This design was run with modified .lib files in place of the original ASAP7 PDK's. Gate delays, capacitances and power were changed (see the excerpt below), so these are not the results of the original ASAP7. The PDK's .lef, .gds and wire RC files are unchanged.

File: src/rtl/core_pkg.sv
// rtl/core_pkg.sv - shared types and widths for the memory arbiter
package core_pkg;
  localparam int XLEN = 32;
  localparam int BE_W = 4;

  typedef enum logic [1:0] {S_IDLE, S_REQ, S_RESP, S_DONE} state_t;
  typedef enum logic {OWN_FETCH = 1'b0, OWN_DATA = 1'b1} owner_t;
endpackage

File: src/rtl/arb_wdog.sv
// rtl/arb_wdog.sv - loadable, clearable up-counter with terminal-count compare
module arb_wdog #(
  parameter int W = 16
) (
  input  logic         clk,
  input  logic         rst,
  input  logic         clr,
  input  logic         load,
  input  logic [W-1:0] load_val,
  input  logic         en,
  input  logic [W-1:0] tc_val,
  output logic         tc
);
  logic [W-1:0] cnt_q, cnt_d;

  always_comb begin
    cnt_d = cnt_q;
    if (clr) begin
      cnt_d = '0;
    end else if (load) begin
      cnt_d = load_val;
    end else if (en) begin
      cnt_d = cnt_q + 1'b1;
    end
  end

  always_ff @(posedge clk or posedge rst) begin
    if (rst) begin
      cnt_q <= '0;
    end else begin
      cnt_q <= cnt_d;
    end
  end

  // Compare the registered count so the tc output never depends on clr.
  assign tc = (cnt_q == tc_val);
endmodule

File: src/rtl/mem_arbiter.sv
// rtl/mem_arbiter.sv - single-outstanding fetch/data arbiter for one memory bus
module mem_arbiter
  import core_pkg::*;
#(
  parameter int MAX_DSTREAK = 4,
  parameter int TIMEOUT     = 64
) (
  input  logic            clk,
  input  logic            rst,
  input  logic            if_req,
  input  logic [XLEN-1:0] if_addr,
  output logic            if_valid,
  output logic [XLEN-1:0] if_rdata,
  input  logic            d_req,
  input  logic            d_we,
  input  logic [BE_W-1:0] d_be,
  input  logic [XLEN-1:0] d_addr,
  input  logic [XLEN-1:0] d_wdata,
  output logic            d_valid,
  output logic [XLEN-1:0] d_rdata,
  output logic            mem_req,
  output logic            mem_we,
  output logic [BE_W-1:0] mem_be,
  output logic [XLEN-1:0] mem_addr,
  output logic [XLEN-1:0] mem_wdata,
  input  logic            mem_gnt,
  input  logic            mem_rvalid,
  input  logic [XLEN-1:0] mem_rdata,
  output logic            err,
  output logic            err_src
);
  localparam int              WD_W       = 16;
  localparam logic [WD_W-1:0] WD_TC      = (TIMEOUT == 0) ? '0 : WD_W'(TIMEOUT - 1);
  localparam logic [7:0]      STREAK_MAX = 8'(MAX_DSTREAK);

  state_t state_q, state_d;
  owner_t owner_q, owner_d;
  logic [7:0] streak_q, streak_d;
  logic mem_req_q, mem_req_d, mem_we_q, mem_we_d;
  logic [BE_W-1:0] mem_be_q, mem_be_d;
  logic [XLEN-1:0] mem_addr_q, mem_addr_d, mem_wdata_q, mem_wdata_d;
  logic if_valid_q, if_valid_d, d_valid_q, d_valid_d;
  logic [XLEN-1:0] if_rdata_q, if_rdata_d, d_rdata_q, d_rdata_d;
  logic err_q, err_d, err_src_q, err_src_d;
  logic grant_data, finish, wd_tc, wd_fire, wd_en, wd_clr;
  logic [XLEN-1:0] fin_data;

  assign wd_en   = (state_q == S_REQ) || (state_q == S_RESP);
  assign wd_clr  = (state_d != state_q);
  assign wd_fire = (TIMEOUT != 0) && wd_tc;

  arb_wdog #(.W(WD_W)) u_wdog (
    .clk      (clk),
    .rst      (rst),
    .clr      (wd_clr),
    .load     (1'b0),
    .load_val ('0),
    .en       (wd_en),
    .tc_val   (WD_TC),
    .tc       (wd_tc)
  );

  always_comb begin
    state_d     = state_q;
    owner_d     = owner_q;
    streak_d    = streak_q;
    mem_req_d   = mem_req_q;
    mem_we_d    = mem_we_q;
    mem_be_d    = mem_be_q;
    mem_addr_d  = mem_addr_q;
    mem_wdata_d = mem_wdata_q;
    if_valid_d  = 1'b0;
    d_valid_d   = 1'b0;
    if_rdata_d  = if_rdata_q;
    d_rdata_d   = d_rdata_q;
    err_d       = err_q;
    err_src_d   = err_src_q;
    finish      = 1'b0;
    fin_data    = '0;
    // Fetch wins a contested grant only once data has used up its streak.
    grant_data  = d_req && !(if_req && (streak_q == STREAK_MAX));

    unique case (state_q)
      S_IDLE: begin
        if (d_req || if_req) begin
          state_d     = S_REQ;
          owner_d     = grant_data ? OWN_DATA : OWN_FETCH;
          mem_req_d   = 1'b1;
          mem_we_d    = grant_data ? d_we : 1'b0;
          mem_be_d    = grant_data ? d_be : {BE_W{1'b1}};
          mem_addr_d  = grant_data ? d_addr : if_addr;
          mem_wdata_d = grant_data ? d_wdata : '0;
          if (grant_data && if_req) begin
            streak_d = (streak_q < STREAK_MAX) ? streak_q + 8'd1 : streak_q;
          end else begin
            streak_d = '0;
          end
        end
      end
      S_REQ: begin
        if (mem_gnt) begin
          state_d   = S_RESP;
          mem_req_d = 1'b0;
        end else if (wd_fire) begin
          mem_req_d = 1'b0;
          err_d     = 1'b1;
          err_src_d = owner_q;
          finish    = 1'b1;
        end
      end
      S_RESP: begin
        if (mem_rvalid) begin
          finish   = 1'b1;
          fin_data = mem_we_q ? '0 : mem_rdata;
        end else if (wd_fire) begin
          err_d     = 1'b1;
          err_src_d = owner_q;
          finish    = 1'b1;
        end
      end
      S_DONE: state_d = S_IDLE;
    endcase

    if (finish) begin
      state_d = S_DONE;
      if (owner_q == OWN_DATA) begin
        d_valid_d = 1'b1;
        d_rdata_d = fin_data;
      end else begin
        if_valid_d = 1'b1;
        if_rdata_d = fin_data;
      end
    end
  end

  always_ff @(posedge clk or posedge rst) begin
    if (rst) begin
      state_q     <= S_IDLE;
      owner_q     <= OWN_FETCH;
      streak_q    <= '0;
      mem_req_q   <= 1'b0;
      mem_we_q    <= 1'b0;
      mem_be_q    <= '0;
      mem_addr_q  <= '0;
      mem_wdata_q <= '0;
      if_valid_q  <= 1'b0;
      d_valid_q   <= 1'b0;
      if_rdata_q  <= '0;
      d_rdata_q   <= '0;
      err_q       <= 1'b0;
      err_src_q   <= 1'b0;
    end else begin
      state_q     <= state_d;
      owner_q     <= owner_d;
      streak_q    <= streak_d;
      mem_req_q   <= mem_req_d;
      mem_we_q    <= mem_we_d;
      mem_be_q    <= mem_be_d;
      mem_addr_q  <= mem_addr_d;
      mem_wdata_q <= mem_wdata_d;
      if_valid_q  <= if_valid_d;
      d_valid_q   <= d_valid_d;
      if_rdata_q  <= if_rdata_d;
      d_rdata_q   <= d_rdata_d;
      err_q       <= err_d;
      err_src_q   <= err_src_d;
    end
  end

  assign mem_req   = mem_req_q;
  assign mem_we    = mem_we_q;
  assign mem_be    = mem_be_q;
  assign mem_addr  = mem_addr_q;
  assign mem_wdata = mem_wdata_q;
  assign if_valid  = if_valid_q;
  assign if_rdata  = if_rdata_q;
  assign d_valid   = d_valid_q;
  assign d_rdata   = d_rdata_q;
  assign err       = err_q;
  assign err_src   = err_src_q;
endmodule

File: config.mk
export PLATFORM = asap7
export DESIGN_NAME = mem_arbiter
export DESIGN_NICKNAME = d
export VERILOG_FILES = /design/src/rtl/core_pkg.sv /design/src/rtl/arb_wdog.sv /design/src/rtl/mem_arbiter.sv
export SDC_FILE = /design/constraint.sdc
export NUM_CORES = 1
export LEC_CHECK = 0
export ABC_AREA = 1
export CAP_MARGIN = 20
export CORE_MARGIN = 1
export CORE_UTILIZATION = 40
export CORNER = TC
export CTS_CLUSTER_SIZE = 10
export DETAILED_ROUTE_END_ITERATION = 10
export DONT_BUFFER_PORTS = 1
export GPL_TIMING_DRIVEN = 1
export PLACE_DENSITY = 0.65
export SLEW_MARGIN = 10
export SYNTH_ARGS = -nofsm -noshare
export SYNTH_HDL_FRONTEND = slang
export SYNTH_SLANG_ARGS = --single-unit
export TC_NLDM_LIB_FILES = /design/modified/asap7sc7p5t_AO_RVT_TT_nldm_211120.lib /design/modified/asap7sc7p5t_INVBUF_RVT_TT_nldm_220122.lib /design/modified/asap7sc7p5t_OA_RVT_TT_nldm_211120.lib /design/modified/asap7sc7p5t_SIMPLE_RVT_TT_nldm_211120.lib /design/modified/asap7sc7p5t_SEQ_RVT_TT_nldm_220123.lib
File: constraint.sdc
# times in ps, capacitances in fF
create_clock -name clk -period 1714 [get_ports clk]
set_clock_uncertainty 20 [all_clocks]
set_input_delay 171.4 -clock clk [delete_from_list [all_inputs] [get_ports clk]]
set_output_delay 171.4 -clock clk [all_outputs]
set_load 1 [all_outputs]
File: asap7_excerpts/config.mk
# Some lines of asap7/config.mk
# The design's config.mk overrides what is set with ?=.
export DONT_USE_CELLS          = *x1p*_ASAP7* *xp*_ASAP7*
export DONT_USE_CELLS          += SDF* ICG*
export IO_PLACER_H             ?= M4
export IO_PLACER_V             ?= M5
export MIN_ROUTING_LAYER       ?= M2
export MIN_CLK_ROUTING_LAYER   ?= M4
export MAX_ROUTING_LAYER       ?= M7
File: asap7_excerpts/tech.lef
# Some lines of asap7/lef/asap7_tech_1x_201209.lef
LAYER M1
  TYPE ROUTING ;
  DIRECTION VERTICAL ;
  PITCH 0.036 ;
  WIDTH 0.018 ;
END M1
LAYER M2
  TYPE ROUTING ;
  DIRECTION HORIZONTAL ;
  WIDTH 0.018 ;
  PITCH 0.045 0.036 ;
END M2
LAYER M3
  TYPE ROUTING ;
  DIRECTION VERTICAL ;
  PITCH 0.036 ;
  WIDTH 0.018 ;
END M3
LAYER M4
  TYPE ROUTING ;
  DIRECTION HORIZONTAL ;
  PITCH 0.048 ;
  WIDTH 0.024 ;
END M4
LAYER M5
  TYPE ROUTING ;
  DIRECTION VERTICAL ;
  PITCH 0.048 ;
  WIDTH 0.024 ;
END M5
LAYER M6
  TYPE ROUTING ;
  DIRECTION HORIZONTAL ;
  PITCH 0.064 ;
  WIDTH 0.032 ;
END M6
LAYER M7
  TYPE ROUTING ;
  DIRECTION VERTICAL ;
  PITCH 0.064 ;
  WIDTH 0.032 ;
  TYPE ROUTING ;
  DIRECTION VERTICAL ;
END M7
# Some lines of asap7/lef/asap7sc7p5t_28_R_1x_220121a.lef
SITE asap7sc7p5t
  CLASS CORE ;
  SIZE 0.054 BY 0.270 ;
END asap7sc7p5t
File: asap7_excerpts/setRC.tcl
# Some lines of asap7/setRC.tcl
# Resistance in kohm and capacitance in fF, per um of wire. Final timing uses extracted values instead.
set_layer_rc -layer M2 -resistance 4.62311E-02 -capacitance 1.84542E-01
set_layer_rc -layer M3 -resistance 3.63251E-02 -capacitance 1.53955E-01
set_layer_rc -layer M4 -resistance 2.03083E-02 -capacitance 1.89434E-01
set_layer_rc -layer M5 -resistance 1.93005E-02 -capacitance 1.71593E-01
set_layer_rc -layer M6 -resistance 1.18619E-02 -capacitance 1.76146E-01
set_layer_rc -layer M7 -resistance 1.25311E-02 -capacitance 1.47030E-01
set_wire_rc -signal -resistance 3.23151E-02 -capacitance 1.73323E-01
set_wire_rc -clock -resistance 5.13971E-02 -capacitance 1.44549E-01
File: asap7_excerpts/modified/cells.lib
/* Modified .lib (not the original ASAP7 values) */
/* Excerpt of the modified library that the flow read. Cells: for some kinds of gate, the type with
   the most instances after synthesis (run 1). It also covers part of the worst setup path after
   layout (run 1). Delay tables are given for some arcs of that path, cut to the rows and columns
   near its slews and loads. Where several tables fit an arc's edges, the slowest sets its delay;
   tables that set no delay on this path are left out. The other tables are samples, cut to their
   first index points. Units and nominal conditions, the same in each file, are given once.
   Everything else is left out. */
/* /design/modified/asap7sc7p5t_AO_RVT_TT_nldm_211120.lib (modified) */
library (asap7sc7p5t_AO_RVT_TT_nldm_211120) {
  delay_model : table_lookup;
  capacitive_load_unit (1,ff);
  leakage_power_unit : "1pW";
  time_unit : "1ps";
  voltage_unit : "1V";
  input_threshold_pct_fall : 50;
  input_threshold_pct_rise : 50;
  nom_voltage : 0.7;
  output_threshold_pct_fall : 50;
  output_threshold_pct_rise : 50;
  slew_lower_threshold_pct_fall : 10;
  slew_lower_threshold_pct_rise : 10;
  slew_upper_threshold_pct_fall : 90;
  slew_upper_threshold_pct_rise : 90;
  lu_table_template (delay_template_7x7_x1) {
    variable_1 : input_net_transition;
    variable_2 : total_output_net_capacitance;
  }
  cell (AO21x2_ASAP7_75t_R) {
    area : 0.10206;
    pin (Y) {
      direction : output;
      function : "(A1 * A2) + (B)";
      timing () {
        related_pin : "B";
        timing_sense : positive_unate;
        timing_type : combinational;
        when : "(!A1 * A2)";
        cell_rise (delay_template_7x7_x1) {
          index_1 ("20, 40, 80");
          index_2 ("23.04, 46.08");
          values ( \
            "90.8137, 155.149", \
            "98.1787, 162.556", \
            "108.309, 172.578" \
          );
        }
      }
    }
    pin (A1) {
      direction : input;
      capacitance : 0.617536;
    }
    pin (A2) {
      direction : input;
      capacitance : 0.634698;
    }
    pin (B) {
      direction : input;
      capacitance : 0.635415;
    }
  }
  cell (AO22x1_ASAP7_75t_R) {
    area : 0.13122;
    leakage_power () {
      value : 209.479;
    }
    pin (Y) {
      direction : output;
      function : "(A1 * A2) + (B1 * B2)";
    }
    pin (A1) {
      direction : input;
      capacitance : 0.414347;
    }
    pin (A2) {
      direction : input;
      capacitance : 0.453519;
    }
    pin (B1) {
      direction : input;
      capacitance : 0.440595;
    }
    pin (B2) {
      direction : input;
      capacitance : 0.470021;
    }
  }
}
/* /design/modified/asap7sc7p5t_INVBUF_RVT_TT_nldm_220122.lib (modified) */
library (asap7sc7p5t_INVBUF_RVT_TT_nldm_211120) {
  lu_table_template (delay_template_7x7_x1) {
    variable_1 : input_net_transition;
    variable_2 : total_output_net_capacitance;
  }
  power_lut_template (power_template_7x7_x1) {
    variable_1 : input_transition_time;
    variable_2 : total_output_net_capacitance;
  }
  cell (BUFx2_ASAP7_75t_R) {
    area : 0.0729;
    leakage_power () {
      value : 181.447;
    }
    pin (Y) {
      direction : output;
      function : "A";
    }
    pin (A) {
      direction : input;
      capacitance : 0.571679;
    }
  }
  cell (BUFx6f_ASAP7_75t_R) {
    area : 0.1458;
    pin (Y) {
      direction : output;
      function : "A";
      timing () {
        related_pin : "A";
        timing_sense : positive_unate;
        timing_type : combinational;
        cell_rise (delay_template_7x7_x1) {
          index_1 ("40, 80");
          index_2 ("46.08, 92.16, 184.32");
          values ( \
            "60.427, 94.3841, 162.17", \
            "68.1662, 102.062, 169.769" \
          );
        }
      }
    }
    pin (A) {
      direction : input;
      capacitance : 1.28707;
    }
  }
  cell (INVx1_ASAP7_75t_R) {
    area : 0.04374;
    leakage_power () {
      value : 67.5296;
    }
    pin (Y) {
      direction : output;
      function : "!A";
      internal_power () {
        related_pin : "A";
        rise_power (power_template_7x7_x1) {
          index_1 ("5, 10");
          index_2 ("0.72, 1.44, 2.88");
          values ( \
            "0.18358, 0.188383, 0.191628", \
            "0.175518, 0.180049, 0.181437" \
          );
        }
      }
    }
    pin (A) {
      direction : input;
      capacitance : 0.700519;
    }
  }
  cell (INVx4_ASAP7_75t_R) {
    area : 0.08748;
    pin (Y) {
      direction : output;
      function : "!A";
      timing () {
        related_pin : "A";
        timing_sense : negative_unate;
        timing_type : combinational;
        cell_fall (delay_template_7x7_x1) {
          index_1 ("160, 320");
          index_2 ("46.08, 92.16");
          values ( \
            "121.599, 177.745", \
            "164.106, 240.753" \
          );
        }
      }
    }
    pin (A) {
      direction : input;
      capacitance : 2.64019;
    }
  }
}
/* /design/modified/asap7sc7p5t_OA_RVT_TT_nldm_211120.lib (modified) */
library (asap7sc7p5t_OA_RVT_TT_nldm_211120) {
  lu_table_template (delay_template_7x7_x1) {
    variable_1 : input_net_transition;
    variable_2 : total_output_net_capacitance;
  }
  cell (OA22x2_ASAP7_75t_R) {
    area : 0.1458;
    pin (Y) {
      direction : output;
      function : "(A1 * B1) + (A1 * B2) + (A2 * B1) + (A2 * B2)";
      timing () {
        related_pin : "B1";
        timing_sense : positive_unate;
        timing_type : combinational;
        when : "(A1 * !A2 * !B2)";
        cell_rise (delay_template_7x7_x1) {
          index_1 ("80, 160, 320");
          index_2 ("1.44, 2.88");
          values ( \
            "43.8366, 48.3864", \
            "54.4587, 59.2549", \
            "68.452, 73.7232" \
          );
        }
      }
    }
    pin (A1) {
      direction : input;
      capacitance : 0.81538;
    }
    pin (A2) {
      direction : input;
      capacitance : 0.872936;
    }
    pin (B1) {
      direction : input;
      capacitance : 0.745226;
    }
    pin (B2) {
      direction : input;
      capacitance : 0.826442;
    }
  }
  cell (OAI21x1_ASAP7_75t_R) {
    area : 0.11664;
    leakage_power () {
      value : 294.179;
    }
    pin (Y) {
      direction : output;
      function : "(!A1 * !A2) + (!B)";
    }
    pin (A1) {
      direction : input;
      capacitance : 1.65748;
    }
    pin (A2) {
      direction : input;
      capacitance : 1.41922;
    }
    pin (B) {
      direction : input;
      capacitance : 1.86353;
    }
  }
}
/* /design/modified/asap7sc7p5t_SIMPLE_RVT_TT_nldm_211120.lib (modified) */
library (asap7sc7p5t_SIMPLE_RVT_TT_nldm_211120) {
  lu_table_template (delay_template_7x7_x1) {
    variable_1 : input_net_transition;
    variable_2 : total_output_net_capacitance;
  }
  power_lut_template (power_template_7x7_x1) {
    variable_1 : input_transition_time;
    variable_2 : total_output_net_capacitance;
  }
  cell (AND2x2_ASAP7_75t_R) {
    area : 0.08748;
    leakage_power () {
      value : 310.057;
    }
    pin (Y) {
      direction : output;
      function : "(A * B)";
      timing () {
        related_pin : "A";
        timing_sense : positive_unate;
        timing_type : combinational;
        cell_rise (delay_template_7x7_x1) {
          index_1 ("5, 10");
          index_2 ("1.44, 2.88");
          values ( \
            "38.0659, 45.0852", \
            "40.4387, 47.4369" \
          );
        }
      }
    }
    pin (A) {
      direction : input;
      capacitance : 0.575158;
    }
    pin (B) {
      direction : input;
      capacitance : 0.626323;
    }
  }
  cell (NAND2x1_ASAP7_75t_R) {
    area : 0.08748;
    leakage_power () {
      value : 139.59;
    }
    pin (Y) {
      direction : output;
      function : "(!A) + (!B)";
      timing () {
        related_pin : "B";
        timing_sense : negative_unate;
        timing_type : combinational;
        cell_rise (delay_template_7x7_x1) {
          index_1 ("80, 160");
          index_2 ("1.44, 2.88, 5.76");
          values ( \
            "42.9751, 56.9604, 78.2355", \
            "59.208, 78.4314, 107.967" \
          );
        }
      }
    }
    pin (A) {
      direction : input;
      capacitance : 1.22783;
    }
    pin (B) {
      direction : input;
      capacitance : 1.22801;
    }
  }
  cell (NOR2x1_ASAP7_75t_R) {
    area : 0.08748;
    leakage_power () {
      value : 140.327;
    }
    pin (Y) {
      direction : output;
      function : "(!A * !B)";
      timing () {
        related_pin : "A";
        timing_sense : negative_unate;
        timing_type : combinational;
        cell_rise (delay_template_7x7_x1) {
          index_1 ("5, 10, 20");
          index_2 ("0.72, 1.44, 2.88");
          values ( \
            "17.0929, 22.2601, 32.4394", \
            "19.8621, 25.07, 35.3023", \
            "24.2588, 30.0539, 40.3411" \
          );
        }
      }
    }
    pin (A) {
      direction : input;
      capacitance : 0.991346;
    }
    pin (B) {
      direction : input;
      capacitance : 1.00701;
    }
  }
  cell (OR3x1_ASAP7_75t_R) {
    area : 0.08748;
    leakage_power () {
      value : 205.476;
    }
    pin (Y) {
      direction : output;
      function : "(A) + (B) + (C)";
      timing () {
        related_pin : "A";
        timing_sense : positive_unate;
        timing_type : combinational;
        cell_rise (delay_template_7x7_x1) {
          index_1 ("5, 10");
          index_2 ("0.72, 1.44, 2.88");
          values ( \
            "15.8326, 19.4743, 26.395", \
            "17.8267, 21.4615, 28.3932" \
          );
        }
      }
      internal_power () {
        related_pin : "C";
        rise_power (power_template_7x7_x1) {
          index_1 ("5, 10");
          index_2 ("0.72, 1.44");
          values ( \
            "0.176775, 0.184171", \
            "0.170257, 0.177516" \
          );
        }
      }
    }
    pin (A) {
      direction : input;
      capacitance : 0.733471;
    }
    pin (B) {
      direction : input;
      capacitance : 0.685797;
    }
    pin (C) {
      direction : input;
      capacitance : 0.686152;
    }
  }
  cell (TIEHIx1_ASAP7_75t_R) {
    area : 0.04374;
    leakage_power () {
      value : 1.76243;
    }
    pin (H) {
      direction : output;
      function : "1";
    }
  }
  cell (XNOR2x2_ASAP7_75t_R) {
    area : 0.16038;
    leakage_power () {
      value : 272.018;
    }
    pin (Y) {
      direction : output;
      function : "(A * B) + (!A * !B)";
      timing () {
        related_pin : "A";
        timing_sense : positive_unate;
        timing_type : combinational;
        when : "B";
        cell_rise (delay_template_7x7_x1) {
          index_1 ("5, 10");
          index_2 ("1.44, 2.88, 5.76");
          values ( \
            "29.0473, 33.9495, 42.368", \
            "30.5789, 35.4804, 43.9006" \
          );
        }
      }
    }
    pin (A) {
      direction : input;
      capacitance : 1.41035;
    }
    pin (B) {
      direction : input;
      capacitance : 1.3635;
    }
  }
}
/* /design/modified/asap7sc7p5t_SEQ_RVT_TT_nldm_220123.lib (modified) */
library (asap7sc7p5t_SEQ_RVT_TT_nldm_220123) {
  lu_table_template (delay_template_7x7) {
    variable_1 : input_net_transition;
    variable_2 : total_output_net_capacitance;
  }
  power_lut_template (passive_power_template_7x1) {
    variable_1 : input_transition_time;
  }
  cell (DFFASRHQNx1_ASAP7_75t_R) {
    area : 0.37908;
    leakage_power () {
      value : 562.682;
    }
    pin (QN) {
      direction : output;
      function : "IQN";
      timing () {
        related_pin : "CLK";
        timing_sense : non_unate;
        timing_type : rising_edge;
        cell_fall (delay_template_7x7) {
          index_1 ("20, 40, 80");
          index_2 ("1.44, 2.88, 5.76");
          values ( \
            "115.687, 132.32, 156.9", \
            "126.054, 142.692, 167.279", \
            "141.093, 157.736, 182.33" \
          );
        }
      }
    }
    pin (CLK) {
      direction : input;
      capacitance : 0.606398;
      internal_power () {
        when : "(!D * !RESETN * !SETN * !QN)";
        rise_power (passive_power_template_7x1) {
          index_1 ("5, 10, 20");
          values ( \
            "0.397851, 0.393521, 0.38625" \
          );
        }
      }
    }
    pin (D) {
      direction : input;
      capacitance : 0.735799;
    }
    pin (RESETN) {
      direction : input;
      capacitance : 0.969125;
    }
    pin (SETN) {
      direction : input;
      capacitance : 1.41408;
    }
    ff (IQN,IQNN) {
      clear : "!SETN";
      clocked_on : "CLK";
      next_state : "!D";
      preset : "!RESETN";
    }
  }
}
# results with the modified .lib
# Word-level counts from Yosys, hierarchy flattened
# Cells that the tools add are included.
# op_classes
add_sub_neg	2
n_lt_le_gt_ge	1
eq_ne	11
n_mux	36
n_bitwise	1
reduce_logical	16
# op_table
operator	n
2-to-1 mux 32 bit	5
2-to-1 mux 16 bit	2
2-to-1 mux 1 bit	18
adder 16 x 1 -> 16 bit (second input constant)	1
equality test 16 x 6 -> 1 bit (second input constant)	1
2-to-1 mux 8 bit	2
AND reduction 3 bit	3
adder 8 x 1 -> 8 bit (second input constant)	1
equality test 8 x 3 -> 1 bit (second input constant)	1
< comparator 8 x 3 -> 1 bit (second input constant)	1
one-hot mux 1 bit (2 select lines)	4
2-to-1 mux 2 bit	3
inequality test 2 bit (second input constant)	3
one-hot mux 2 bit (3 select lines)	1
AND reduction 2 bit	3
nonzero test 2 bit	3
equality test 2 bit (second input constant)	2
2-to-1 mux 4 bit	1
logical AND 1 bit	3
inequality test 3 x 2 -> 1 bit (second input constant)	1
equality test 2 x 1 -> 1 bit (second input constant)	1
zero test 2 bit	1
logical OR 1 bit	2
inequality test 2 x 1 -> 1 bit (second input constant)	1
3 further kinds	3
# totals
register_bits	165
out_inout_bits	138
word_cells	82

# Logic depth before layout (Yosys ltp)
# Gate-level depths: netlist (run 1).
# logic_depth
ltp_word	7
depth_mapped	10
ltp_nobuf	8

# By module
# A second synthesis (run 1) with hierarchy kept.
# hier_totals
cells_unflattened	885
hier_area_um2	129.747
# by_module_without_submodules
module	instances	cells_per_inst	area_each_um2	seq_area_each_um2
mem_arbiter	1	707	105.020	56.483
arb_wdog	1	178	24.728	6.065

# Worst setup path after synthesis (run 1)
# Ideal clock, no wire load.
# synth_path
path_kind	register -> register
from	reg state_q[0]
to	reg u_wdog.cnt_q[15]
setup_ps	50.0
arrival_time_ps	488.7
required_ps	1644.0
path_slack_ps	1155.4
stages_incl_launch_ff	9
path_buffers	1
synth_period_minus_slack_ps	558.6
cell_sequence	DFFASRHQNx1 > INVx1 > NOR2x2 > NAND2x2 > OAI21x1 > NOR2x1 > AOI21x1 > BUFx6f > AOI21x1
# synth_via
elab_chain_cells	5
# synth_rtl
item	line	source
start, declared	mem_arbiter.sv:36	state_t state_q, state_d;
start signal, assigned	mem_arbiter.sv:153	state_q <= state_d;
equality test 2 bit (tied with other cells)	mem_arbiter.sv:83	unique case (state_q)
one-hot mux 2 bit (3 select lines) or one-hot mux 1 bit (2 select lines) (tied branches)	mem_arbiter.sv:83	
2-to-1 mux 2 bit	mem_arbiter.sv:124	if (finish) begin
inequality test 2 bit	mem_arbiter.sv:49	assign wd_clr = (state_d != state_q);
2-to-1 mux 16 bit or nonzero test 2 bit (tied branches)	n/a	
end signal, assigned	arb_wdog.sv:31	cnt_q <= cnt_d;
end, declared	arb_wdog.sv:14	logic [W-1:0] cnt_q, cnt_d;
# Several ways; a longest one is shown, not always the timed one.
# A chain may end at the register's enable or synchronous reset.

# Worst setup path after layout (run 1)
# layout_path
from	reg state_q[0]
to	reg mem_be_q[2], in the netlist mem_be[2]
# layout_via
elab_chain_cells	2
# layout_rtl
item	line	source
zero test 2 bit	mem_arbiter.sv:83	
AND reduction 2 bit (no source line)	n/a	
end signal, assigned	mem_arbiter.sv:158	mem_be_q <= mem_be_d;
end, declared	mem_arbiter.sv:40	logic [BE_W-1:0] mem_be_q, mem_be_d;
# Every way passes these cells.

# The excerpt's cells in the synthesized netlist (run 1)
# synth_cells_by_type
cell_type	n	total_area_um2
INVx1	263	11.504
DFFASRHQNx1	165	62.548
OR3x1	113	9.885
OAI21x1	72	8.398
NAND2x1	58	5.074
BUFx2	44	3.208
AO22x1	32	4.199
NOR2x1	23	2.012
XNOR2x2	6	0.962
OA22x2	4	0.583
AND2x2	3	0.262
BUFx6f	1	0.146
TIEHIx1	1	0.044
other types (14)	112	13.282
all cells	897	122.108

# Cell delays on the worst setup path of the routed design (run 1)
# Loads are pin plus wire capacitance. Wire resistance can move a delay away from a plain table lookup.
# layout_path_start
path_kind	register -> register
launch_clk_at_ps	98.4
# layout_arcs
cell_type	arc	edge_in_out	input_wire_delay_ps	input_transition_ps	load_cap_fF	cell_delay_ps	t_out_ps
DFFASRHQNx1	CLK->QN	rise->fall	0.0	21.3	5.18	152.4	250.8
NAND2x1	B->Y	fall->rise	0.4	100.5	2.59	59.1	310.3
AO21x2	B->Y	rise->rise	0.6	68.4	30.29	117.9	428.8
INVx4	A->Y	rise->fall	20.1	217.3	48.55	126.5	575.4
NAND2x1	A->Y	fall->rise	28.6	204.7	1.31	72.8	676.8
BUFx6f	A->Y	rise->rise	0.0	73.9	60.54	49.1	726.0
OA22x2	B1->Y	rise->rise	54.2	196.3	0.99	56.1	836.2
# layout_capture
arrival_time_ps	836.3
required_ps	1758.8
path_slack_ps	922.5

# results with the modified .lib
==> results of run 1 <==
## cell families (layout without fill, tap and decap cells)
logic type | count (synthesis) | in the layout | share of synthesized area
buffers and inverters | 316 | 308 | 0.127
AOI/OAI and AO/OA | 188 | 188 | 0.187
and+or+nand+nor | 217 | 217 | 0.160
other | 1 | 165 | 0.000358
xor gates and xnor gates | 10 | 10 | 0.0131
DFF | 165 | 165 | 0.512
## final timing paths
path                       cells after the start  slack [ps]            to
setup / recovery                               6         922     mem_be[2]
max in group asynchronous                      2        1441       d_valid
hold reg to reg                                1          85           err
min in group clk                               2          43  mem_wdata[6]
hold / removal                                 1          24     mem_be[0]
setup reg to reg                               6         922     mem_be[2]
## placed cells by master, fill, tap and decap left out, types with 2 or more instances in the layout
cell type / n
NOR3x1_ASAP7_75t_R: 4
AO21x1_ASAP7_75t_R: 2
XNOR2x2_ASAP7_75t_R: 6
OA211x2_ASAP7_75t_R: 2
INVx4_ASAP7_75t_R: 2
OAI21x1_ASAP7_75t_R: 72
INVx2_ASAP7_75t_R: 3
BUFx16f_ASAP7_75t_R: 2
CKINVDCx6p67_ASAP7_75t_R: 4
XOR2x2_ASAP7_75t_R: 4
CKINVDCx8_ASAP7_75t_R: 2
OR3x1_ASAP7_75t_R: 113
OA21x2_ASAP7_75t_R: 38
OA22x2_ASAP7_75t_R: 4
AO22x1_ASAP7_75t_R: 32
OR2x2_ASAP7_75t_R: 4
NAND2x1_ASAP7_75t_R: 58
AND2x2_ASAP7_75t_R: 3
INVx6_ASAP7_75t_R: 3
AOI21x1_ASAP7_75t_R: 4
BUFx10_ASAP7_75t_R: 16
BUFx6f_ASAP7_75t_R: 4
DFFASRHQNx1_ASAP7_75t_R: 165
OAI22x1_ASAP7_75t_R: 33
BUFx3_ASAP7_75t_R: 8
TIEHIx1_ASAP7_75t_R: 165
INVx1_ASAP7_75t_R: 259
OR4x1_ASAP7_75t_R: 9
NOR2x1_ASAP7_75t_R: 23
INVx5_ASAP7_75t_R: 2
## registers in the layout, summed over array words and instances (netlist names)
name,count
d_rdata,32
if_rdata,32
mem_addr,32
mem_wdata,32
u_wdog.cnt_q,16
streak_q,8
mem_be,4
state_q,2
d_valid,1
err,1
err_src,1
if_valid,1
mem_req,1
mem_we,1
owner_q,1
## metal layers
metal  global-route usage  vias up
M1                      -     2903
M3                  0.149      559
M2                  0.184     4369
M5                 0.0381        0
M7                      0        -
M6                      0        0
M4                 0.0374      180
## critical path, stage by stage, from the launching register on
cell and delay (ps):
DFFASRHQNx1_ASAP7_75t_R 152, NAND2x1_ASAP7_75t_R 59, AO21x2_ASAP7_75t_R 118, INVx4_ASAP7_75t_R 127, NAND2x1_ASAP7_75t_R 73, BUFx6f_ASAP7_75t_R 49, OA22x2_ASAP7_75t_R 56
## power groups by stage
stage	sequential [W]	clock (W)	combinational (W)
after floorplan	0.000238	0	0.000162
after global placement	0.000240	0	0.000171
after detailed placement	0.000240	0	0.000175
after CTS	0.000236	0.000147	0.000175
after global routing	0.000238	0.000151	0.000183
final	0.000235	0.000145	0.000174
## cell type report
type | count | area [um^2] | area share
Timing Repair Buffer | 12 | 1.25 | 0.00914
Clock buffer | 20 | 4.16 | 0.0303
Inverter | 264 | 11.7 | 0.0851
Tie cell | 165 | 7.22 | 0.0526
Tap cell | 128 | 3.73 | 0.0272
Multi-Input combinational cell | 415 | 44.0 | 0.321
Clock inverter | 12 | 2.67 | 0.0194
Sequential cell | 165 | 62.5 | 0.456
## per-stage QoR
step,std cells,cell area [um^2],hold WS (ps),setup slack [ps],utilization
after global placement,1147,130,86.6,957,0.432
after detailed placement,1149,130,87.1,954,0.433
after global routing,1181,137,17.5,906,0.455
after CTS,1181,137,27.6,948,0.455
after floorplan,1061,129,83.5,770,-
final,1181,137,24.3,922,0.455
==> flow_summary.toml, run 1 <==
[run_status]
run_status = "completed"

[pwr]
seq_power_share = 0.424
share_clk_of_total_power = 0.262
pwr_density_cell_nw_per_um2 = 4040
ir_worst_vdd_mv = 1.07
power.leakage_nw = 157
total_power_w = 0.000555
power_report.internal_total_w = 0.000361
netSwitchingPower_w = 0.000194
switching_share = 0.350
combinationalPowerShare = 0.313

[clock_network]
clk_pin_slew_worst_paths_ps = 21
h-tree-depth = 4
cts_num_sinks = 165
numCtsBuffers = 17
post_cts_resize_count = 0
post-cts-setup-buffers = 0
clock_latency_ps = 102
cts_buffer_depth = 2
root_buffer_selected_by_cts = "BUFx4_ASAP7_75t_R"
cts_tree = "built"
postCtsHoldBufs = 0

[logic_synthesis]
synth_common_cells = "263 x INVx1_ASAP7_75t_R, 165 x DFFASRHQNx1_ASAP7_75t_R, 113 x OR3x1_ASAP7_75t_R, 72 x OAI21x1_ASAP7_75t_R, 58 x NAND2x1_ASAP7_75t_R"
netlist_instances = 897
synth_top_cells_by_area = "DFFASRHQNx1_ASAP7_75t_R 51%, INVx1_ASAP7_75t_R 9.4%, OR3x1_ASAP7_75t_R 8.1%"
synth_top_cell_by_area = "DFFASRHQNx1_ASAP7_75t_R"
yosys_register_bits = 165
most_frequent_cell_after_synthesis = "INVx1_ASAP7_75t_R"
synth_warn = 1
synthDistinctLibCells = 27
synth_ff_type = "DFFASRHQNx1_ASAP7_75t_R"
share_of_synthesized_flip_flops_with_an_asynchronous_set_or_reset = 1.00
fraction_of_post_synthesis_cell_area_in_the_top_cell_type_by_area = 0.512
syn_avg_cell_area_um2 = 0.136
mappedNetlistArea_um2 = 122
seq_area_frac_synth = 0.512

[critical_path]
worst_r2r_startpoint = "state_q[0]"
crit_required_ps = 1759
largest_driver_fanout_on_the_critical_path = 40
timing.critical_path.arrival_ps = 836
critPathLaunch = "state_q[0]"
timing_worst_setup_path_type = "register to register"
worst_setup_path_start_kind = "register"
critPathCaptureType = "register"

[sta]
final-hold-violation-count = 0
setup_violations = 0
max_slew.worst_pin.slew_ps = 295
fmaxAchievable_mhz = 1260
maxSlewViolCount = 0
grt_setup_unrepaired = "no"
min_period_over_period = 0.462
totalNegativeSetupSlack_ps = 0
layout_min_cycle_time_ps = 792
slew-limit-headroom = 0.0778

[detailed_routing]
drt.antenna.violating_nets = 0
post_drt_wl_per_cell_um = 2.18
drt_first_iter_violations = 197
vias_per_cell = 6.78
wl_m2_um = 930
drcViolationCount = 0
drt_pass1_iterations = 4
detailroute.via_count = 8011
wl_m4_um = 310
drt_wl_total_mm = 2.57
m3_length_mm = 1.15
dr.max_layer_used = "M5"

[floorplanning]
std_cell_rows = 64
coreArea_um2 = 301
die-width_um = 19.5
fp.dieH_um = 19.5
initial_core_util = 0.405
floorplan.die_area_um2 = 379
io_pins = 277

[cells_and_area]
syn_to_final_growth_pct = 12.4
diodes = 0
num-nets-final = 1179
fillerInstances = 1493
layout-drive-gt1-share = 0.107

[grt]
track_usage = 0.0822
wire_length_of_the_first_global_routing_pass_mm = 3.98
grt_pass1_vias = 7448
grt_max_degree = 90
grt_overflow = 0

[flow_run]
maxCapViolations = 0

[placed_design]
io_buffer_count = 0
post-dp-hpwl_mm = 1.89
gp_congestion = 0.564

[min_path]
hp-class = "input port to asynchronous set/reset pin"
No activity file was read; power rests on OpenSTA's default activity.
==> run 2: changes to the inputs <==
Settings changed: ABC_AREA 1 to 0, PLACE_DENSITY 0.65 to 0.67.
Clock period 1714 ps to 640 ps, I/O delays scaled along.
# results with the modified .lib
==> flow_summary.toml, run 2 <==
[flow_run]
maxCapViolations = 0

[critical_path]
worst_r2r_startpoint = "state_q[1]"
crit-reg2reg-capture = "streak_q[4]"
critical-path-max-stage-delay_ps = 139
critPathCaptureType = "register"
timing.critical_path.cells = "AND2x4 -> BUFx3 -> OA21x2 -> BUFx3 -> AND2x2 -> NOR2x1"
r2r.worst_path.cells = 6
crit_family = "simple AND/OR/NAND/NOR gates"
timing_worst_setup_path_type = "register to register"
timing.critical_path.arrival_ps = 624
cp_common_cell = "BUFx3_ASAP7_75t_R"
largest_driver_fanout_on_the_critical_path = 36
timing.critical_path.buf_inv = 2
worst_setup_path_start_kind = "register"
timing.reg2reg.setup_slack_ps = 52
crit_required_ps = 676
critical_path.slowest_cell = "DFFASRHQNx1_ASAP7_75t_R"

[floorplanning]
initial_core_util = 0.404
floorplan.die_area_um2 = 335
fp.dieH_um = 18.3
std_cell_rows = 60
coreArea_um2 = 263
io_pins = 277
die-width_um = 18.3

[logic_synthesis]
syn_avg_cell_area_um2 = 0.157
synth_top_cells_by_area = "DFFASRHQNx1_ASAP7_75t_R 59%, AO32x1_ASAP7_75t_R 11%, INVx1_ASAP7_75t_R 6.4%"
seq_area_frac_synth = 0.588
synth_common_cells = "165 x DFFASRHQNx1_ASAP7_75t_R, 155 x INVx1_ASAP7_75t_R, 98 x AO32x1_ASAP7_75t_R, 76 x OR3x1_ASAP7_75t_R, 39 x BUFx2_ASAP7_75t_R"
mappedNetlistArea_um2 = 106
synth_warn = 1
synth_top_cell_by_area = "DFFASRHQNx1_ASAP7_75t_R"
yosys_register_bits = 165
synthDistinctLibCells = 31
most_frequent_cell_after_synthesis = "DFFASRHQNx1_ASAP7_75t_R"
share_of_synthesized_flip_flops_with_an_asynchronous_set_or_reset = 1.00
synth_ff_type = "DFFASRHQNx1_ASAP7_75t_R"
netlist_instances = 676
fraction_of_post_synthesis_cell_area_in_the_top_cell_type_by_area = 0.588

[pwr]
ir_worst_vdd_mv = 5.09
pwr_density_cell_nw_per_um2 = 12300
total_power_w = 0.00189
power.leakage_nw = 169

[cells_and_area]
mostFrequentLayoutCell = "BUFx2_ASAP7_75t_R"
diodes = 0
fillerInstances = 1091
postLayoutCellArea_um2 = 153
num-nets-final = 1379
syn_to_final_growth_pct = 44.3
layout-drive-gt1-share = 0.425
leading_cell_types_in_the_layout_fill_and_taps_excluded = "416 x BUFx2_ASAP7_75t_R, 165 x DFFASRHQNx1_ASAP7_75t_R, 165 x TIEHIx1_ASAP7_75t_R"

[sta]
grt_setup_unrepaired = "no"
totalNegativeSetupSlack_ps = 0
holdWs_ps = -0.0799
slew-limit-headroom = 0.213
min_period_over_period = 0.918
setup_violations = 0
final-hold-violation-count = 1
maxSlewViolCount = 0
max_slew.worst_pin.slew_ps = 252
fmaxAchievable_mhz = 1700
layout_min_cycle_time_ps = 588

[detailed_routing]
drt_first_iter_violations = 291
wl_m2_um = 883
drcViolationCount = 0
drt_wl_total_mm = 2.93
wl_m4_um = 528
vias_per_cell = 6.81
drt.antenna.violating_nets = 0
post_drt_wl_per_cell_um = 2.13
m3_length_mm = 1.40
detailroute.via_count = 9351
drt_pass1_iterations = 4

[clock_network]
clock_latency_ps = 100
cts_num_sinks = 165
cts_tree = "built"
root_buffer_selected_by_cts = "BUFx4_ASAP7_75t_R"
cts_buffer_depth = 2
numCtsBuffers = 17
clk_pin_slew_worst_paths_ps = 24
h-tree-depth = 4

[placed_design]
post-dp-hpwl_mm = 1.66
gp_congestion = 0.555
post_dp_cell_area_um2 = 114
io_buffer_count = 0

[grt]
grt_pass1_vias = 7570
wire_length_of_the_first_global_routing_pass_mm = 3.98
grt_max_degree = 104
track_usage = 0.0909
grt_overflow = 0

[run_status]
failing_checks = "negative hold slack"
run_status = "finished with violations"

[min_path]
hp-class = "input port to asynchronous set/reset pin"
==> run 2: changes by cell type after synthesis, moves of 32 or more <==
cell	change
AO22x1_ASAP7_75t_R	-32
AO32x1_ASAP7_75t_R	+98
INVx1_ASAP7_75t_R	-108
NAND2x1_ASAP7_75t_R	-48
OA211x2_ASAP7_75t_R	+33
OA21x2_ASAP7_75t_R	-36
OAI21x1_ASAP7_75t_R	-64
OAI22x1_ASAP7_75t_R	-33
OR3x1_ASAP7_75t_R	-37
==> run 2: through the flow <==
stage / std cells / hold slack (ps) / worst slack (ps) / util
global placement: 920 / 31.9 / 39.6 / 0.433
floorplan: 840 / 52.1 / 125 / -
global route: 1373 / -1.08 / 41.4 / 0.582
CTS: 1143 / -56.0 / 24.2 / 0.517
detailed placement: 920 / 30.6 / 38.1 / 0.433
finish: 1373 / -0.0799 / 52.2 / 0.582
==> run 2: metal layers <==
layer	part of all wire	global-route usage	vias up
M6	0	0	0
M3	0.48	0.169	1010
M4	0.18	0.0586	142
M1	-	-	3311
M5	0.038	0.0301	0
M7	0	0	-
M2	0.30	0.195	4888
==> run 2: cells by family after synthesis <==
kind of cell    share of synthesized area
simple gates                        0.122
compound gates                      0.176
xor+xnor                          0.00905
flops                               0.588
buf+inv                             0.104
other cells                      0.000412
==> run 2: what timing repair did <==
| action | 4_1_cts | 5_1_grt |
|---|---|---|
| setup buffers | 0 | 3 |
| hold buffers | 191 | 226 |
| hold endpoints to repair | 228 | 97 |
| setup endpoints to repair | 0 | 1 |
==> run 2: worst max-delay path by stage <==
stage / end / startpoint / slack [ps] / cells after the start
floorplan: u_wdog.cnt_q[12] / state_q[1] / 125 / 6
global placement: streak_q[2] / state_q[0] / 40 / 6
detailed placement: streak_q[2] / state_q[0] / 38 / 6
CTS: streak_q[4] / state_q[0] / 24 / 6
global route: streak_q[4] / state_q[1] / 41 / 6
finish: streak_q[4] / state_q[1] / 52 / 6
==> run 2: report_power, final <==
| part | internal [W] | switching, W |
|---|---|---|
| sequential | 0.000681 | 0.0000531 |
| combinational | 0.000410 | 0.000340 |
| clock | 0.000218 | 0.000183 |
==> run 2: cell type report <==
type	instances	area, um^2	area share
multi-input cells	304	32.7	0.213
well taps	120	3.50	0.0228
flip-flops and latches	165	62.5	0.408
clock buffers	18	3.69	0.0241
tie cells	165	7.22	0.0471
clock inverters	14	4.45	0.0290
repair buffers	432	32.4	0.211
inverters	155	6.88	0.0449
==> run 2: tightest hold or removal path, stage by stage <==
cell and delay (ps):
BUFx2_ASAP7_75t_R 16, BUFx2_ASAP7_75t_R 19, BUFx2_ASAP7_75t_R 27, INVx8_ASAP7_75t_R 11
BUFx8_ASAP7_75t_R 54
==> run 3: changes to the inputs <==
Settings changed: CTS_BUF_LIST from default to BUFx8_ASAP7_75t_R, SYNTH_HIERARCHICAL from default to 1, SYNTH_MINIMUM_KEEP_SIZE from default to 0.
# results with the modified .lib
==> flow_summary.toml, run 3 <==
[cells_and_area]
mostFrequentLayoutCell = "TIEHIx1_ASAP7_75t_R"
fillerInstances = 1512
area_occupied_by_multi_input_gates_um2 = 50.4
leading_cell_types_in_the_layout_fill_and_taps_excluded = "171 x TIEHIx1_ASAP7_75t_R, 165 x DFFASRHQNx1_ASAP7_75t_R, 153 x INVx1_ASAP7_75t_R"
diodes = 0
layout-drive-gt1-share = 0.343
register_area_um2 = 62.5
syn_to_final_growth_pct = 23.7
num-nets-final = 1335

[flow_run]
maxCapViolations = 0

[sta]
setup_violations = 83
min_period_over_period = 1.15
grt_setup_unrepaired = "yes"
slew-limit-headroom = 0.134
totalNegativeSetupSlack_ps = -5437
max_slew.worst_pin.slew_ps = 277
fmaxAchievable_mhz = 1360
layout_min_cycle_time_ps = 737
maxSlewViolCount = 0
final-hold-violation-count = 0
timing.final.ws_setup_ps = -97.1
holdWs_ps = 1.21

[floorplanning]
floorplan.die_area_um2 = 389
coreArea_um2 = 310
io_pins = 277
std_cell_rows = 65
initial_core_util = 0.405
die-width_um = 19.7
fp.dieH_um = 19.7

[grt]
gr-usage-m4 = 0.0449
grt_use_m3 = 0.177
wire_length_of_the_first_global_routing_pass_mm = 4.66
grt_max_degree = 104
grtUsagem2 = 0.213
grt_pass1_vias = 8511
grt.busiest_layer = "M2"
grt_overflow = 0
track_usage = 0.0944

[placed_design]
gp_congestion = 0.571
io_buffer_count = 0
post-dp-hpwl_mm = 2.02

[clock_network]
clk_pin_slew_worst_paths_ps = 25
numCtsBuffers = 17
cts_num_sinks = 165
cts_buffer_depth = 2
cts_tree = "built"
clock_latency_ps = 78
root_buffer_selected_by_cts = "BUFx8_ASAP7_75t_R"
h-tree-depth = 4

[run_status]
run_status = "finished with violations"
failing_checks = "negative setup slack"

[detailed_routing]
vias_per_cell = 7.05
drcViolationCount = 0
detailroute.via_count = 9427
drt_first_iter_violations = 292
drt_pass1_iterations = 4
drt_wl_total_mm = 3.10
post_drt_wl_per_cell_um = 2.32
drt.antenna.violating_nets = 0

[critical_path]
r2r.worst_path.cells = 14
cp_common_cell = "OA21x2_ASAP7_75t_R"
crit_required_ps = 685
timing.critical_path.cells = "XOR2x2 -> AND4x1 -> AND5x1 -> AND3x2 -> AND2x2 -> AO32x2 -> OR3x1 -> AND2x4 -> INVx6 -> BUFx3 -> OA21x2 -> OA21x2 -> AO21x1 -> AO22x1"
worst_setup_path_start_kind = "register"
largest_driver_fanout_on_the_critical_path = 7
timing_worst_setup_path_type = "register to register"
critical-path-max-stage-delay_ps = 126
critPathCaptureType = "register"
critical_path.slowest_cell = "DFFASRHQNx1_ASAP7_75t_R"
timing.critical_path.arrival_ps = 782

[logic_synthesis]
yosys_register_bits = 165
seq_area_frac_synth = 0.498
synth_top_cell_by_area = "DFFASRHQNx1_ASAP7_75t_R"
share_of_synthesized_flip_flops_with_an_asynchronous_set_or_reset = 1.00
synth_ff_type = "DFFASRHQNx1_ASAP7_75t_R"
most_frequent_cell_after_synthesis = "DFFASRHQNx1_ASAP7_75t_R"
synthDistinctLibCells = 35
fraction_of_post_synthesis_cell_area_in_the_top_cell_type_by_area = 0.498
mappedNetlistArea_um2 = 126
syn_avg_cell_area_um2 = 0.142
netlist_instances = 883
synth_common_cells = "165 x DFFASRHQNx1_ASAP7_75t_R, 158 x INVx1_ASAP7_75t_R, 78 x AO21x1_ASAP7_75t_R, 71 x AND4x1_ASAP7_75t_R, 69 x OR2x2_ASAP7_75t_R"
synth_top_cells_by_area = "DFFASRHQNx1_ASAP7_75t_R 50%, AND4x1_ASAP7_75t_R 5.8%, INVx1_ASAP7_75t_R 5.5%"
synth_warn = 33

[pwr]
total_power_w = 0.00170
power.leakage_nw = 198
pwr_density_cell_nw_per_um2 = 11000
ir_worst_vdd_mv = 3.05

[min_path]
hp-class = "input port to asynchronous set/reset pin"
run 3: cell types whose count changed after synthesis, sizes merged, moves of 13 or more:
cell and change:
AND2 +25, AND4 +66, AO21 +71, AO22 +34, AO32 -92, BUF +22
OA21 +13, OR2 +67, OR3 -64, OR4 +38, XOR2 +13
run 3: kinds of logic after synthesis:
family | synth area share
simple gates | 0.213
buf+inv | 0.103
compound gates | 0.150
flops | 0.498
xor+xnor | 0.0345
other cells | 0.00105
run 3: critical path: cells and delay by family, from the launching register on:
family / cells / cell delay (ps)
simple gates: 6 / 321
compound gates: 5 / 160
flops: 1 / 126
xor+xnor: 1 / 57
buf+inv: 2 / 40
run 3: cell type report:
type / instances / area share
flip-flops and latches: 165 / 0.403
clock inverters: 14 / 0.0192
repair buffers: 168 / 0.107
tie cells: 202 / 0.0569
clock buffers: 17 / 0.0191
well taps: 130 / 0.0244
inverters: 159 / 0.0463
multi-input cells: 483 / 0.325
run 3: path summary, 6_finish.rpt:
kind                                  from          endpoint  slack (ps)
max                        u_wdog/cnt_q[0]  u_wdog/cnt_q[15]         -97
min                                    rst        state_q[1]           1
max reg2reg                u_wdog/cnt_q[0]  u_wdog/cnt_q[15]         -97
min reg2reg                            err               err          88
max in group asynchronous              rst       d_rdata[25]         498
min in group clk                    if_req        state_q[0]           7
run 3: metrics by stage:
step / cell area (um^2) / setup WS [ps] / util / cells
after detailed placement: 136 / -103 / 0.440 / 1178
final: 155 / -97.1 / 0.501 / 1338
after global placement: 136 / -102 / 0.440 / 1178
after global routing: 155 / -109 / 0.501 / 1338
after CTS: 154 / -95.1 / 0.497 / 1335
after floorplan: 135 / -175 / - / 1082
run 3: report_power, final:
group | internal [W] | switching, W | total (W)
Sequential | 0.000597 | 0.0000431 | 0.000640
Clock | 0.000162 | 0.000158 | 0.000320
Combinational | 0.000400 | 0.000343 | 0.000743
Total | 0.00116 | 0.000545 | 0.00170
run 3: metal layers:
layer  routed length [um]  up-vias  part of all wire
M1                      -     3374                 -
M2                   1060     5038              0.34
M3                   1380      844              0.45
M4                    484      169              0.16
M5                    174        2             0.056
M6                      0        0                 0
M7                      0        -                 0
run 3: repair_timing:
item,CTS,global route
setup endpoints to repair,82,83
endpoints found under the hold margin,225,1
setup buffers,7,6
gates cloned,12,2
hold buffers,107,1
pin swaps,33,26
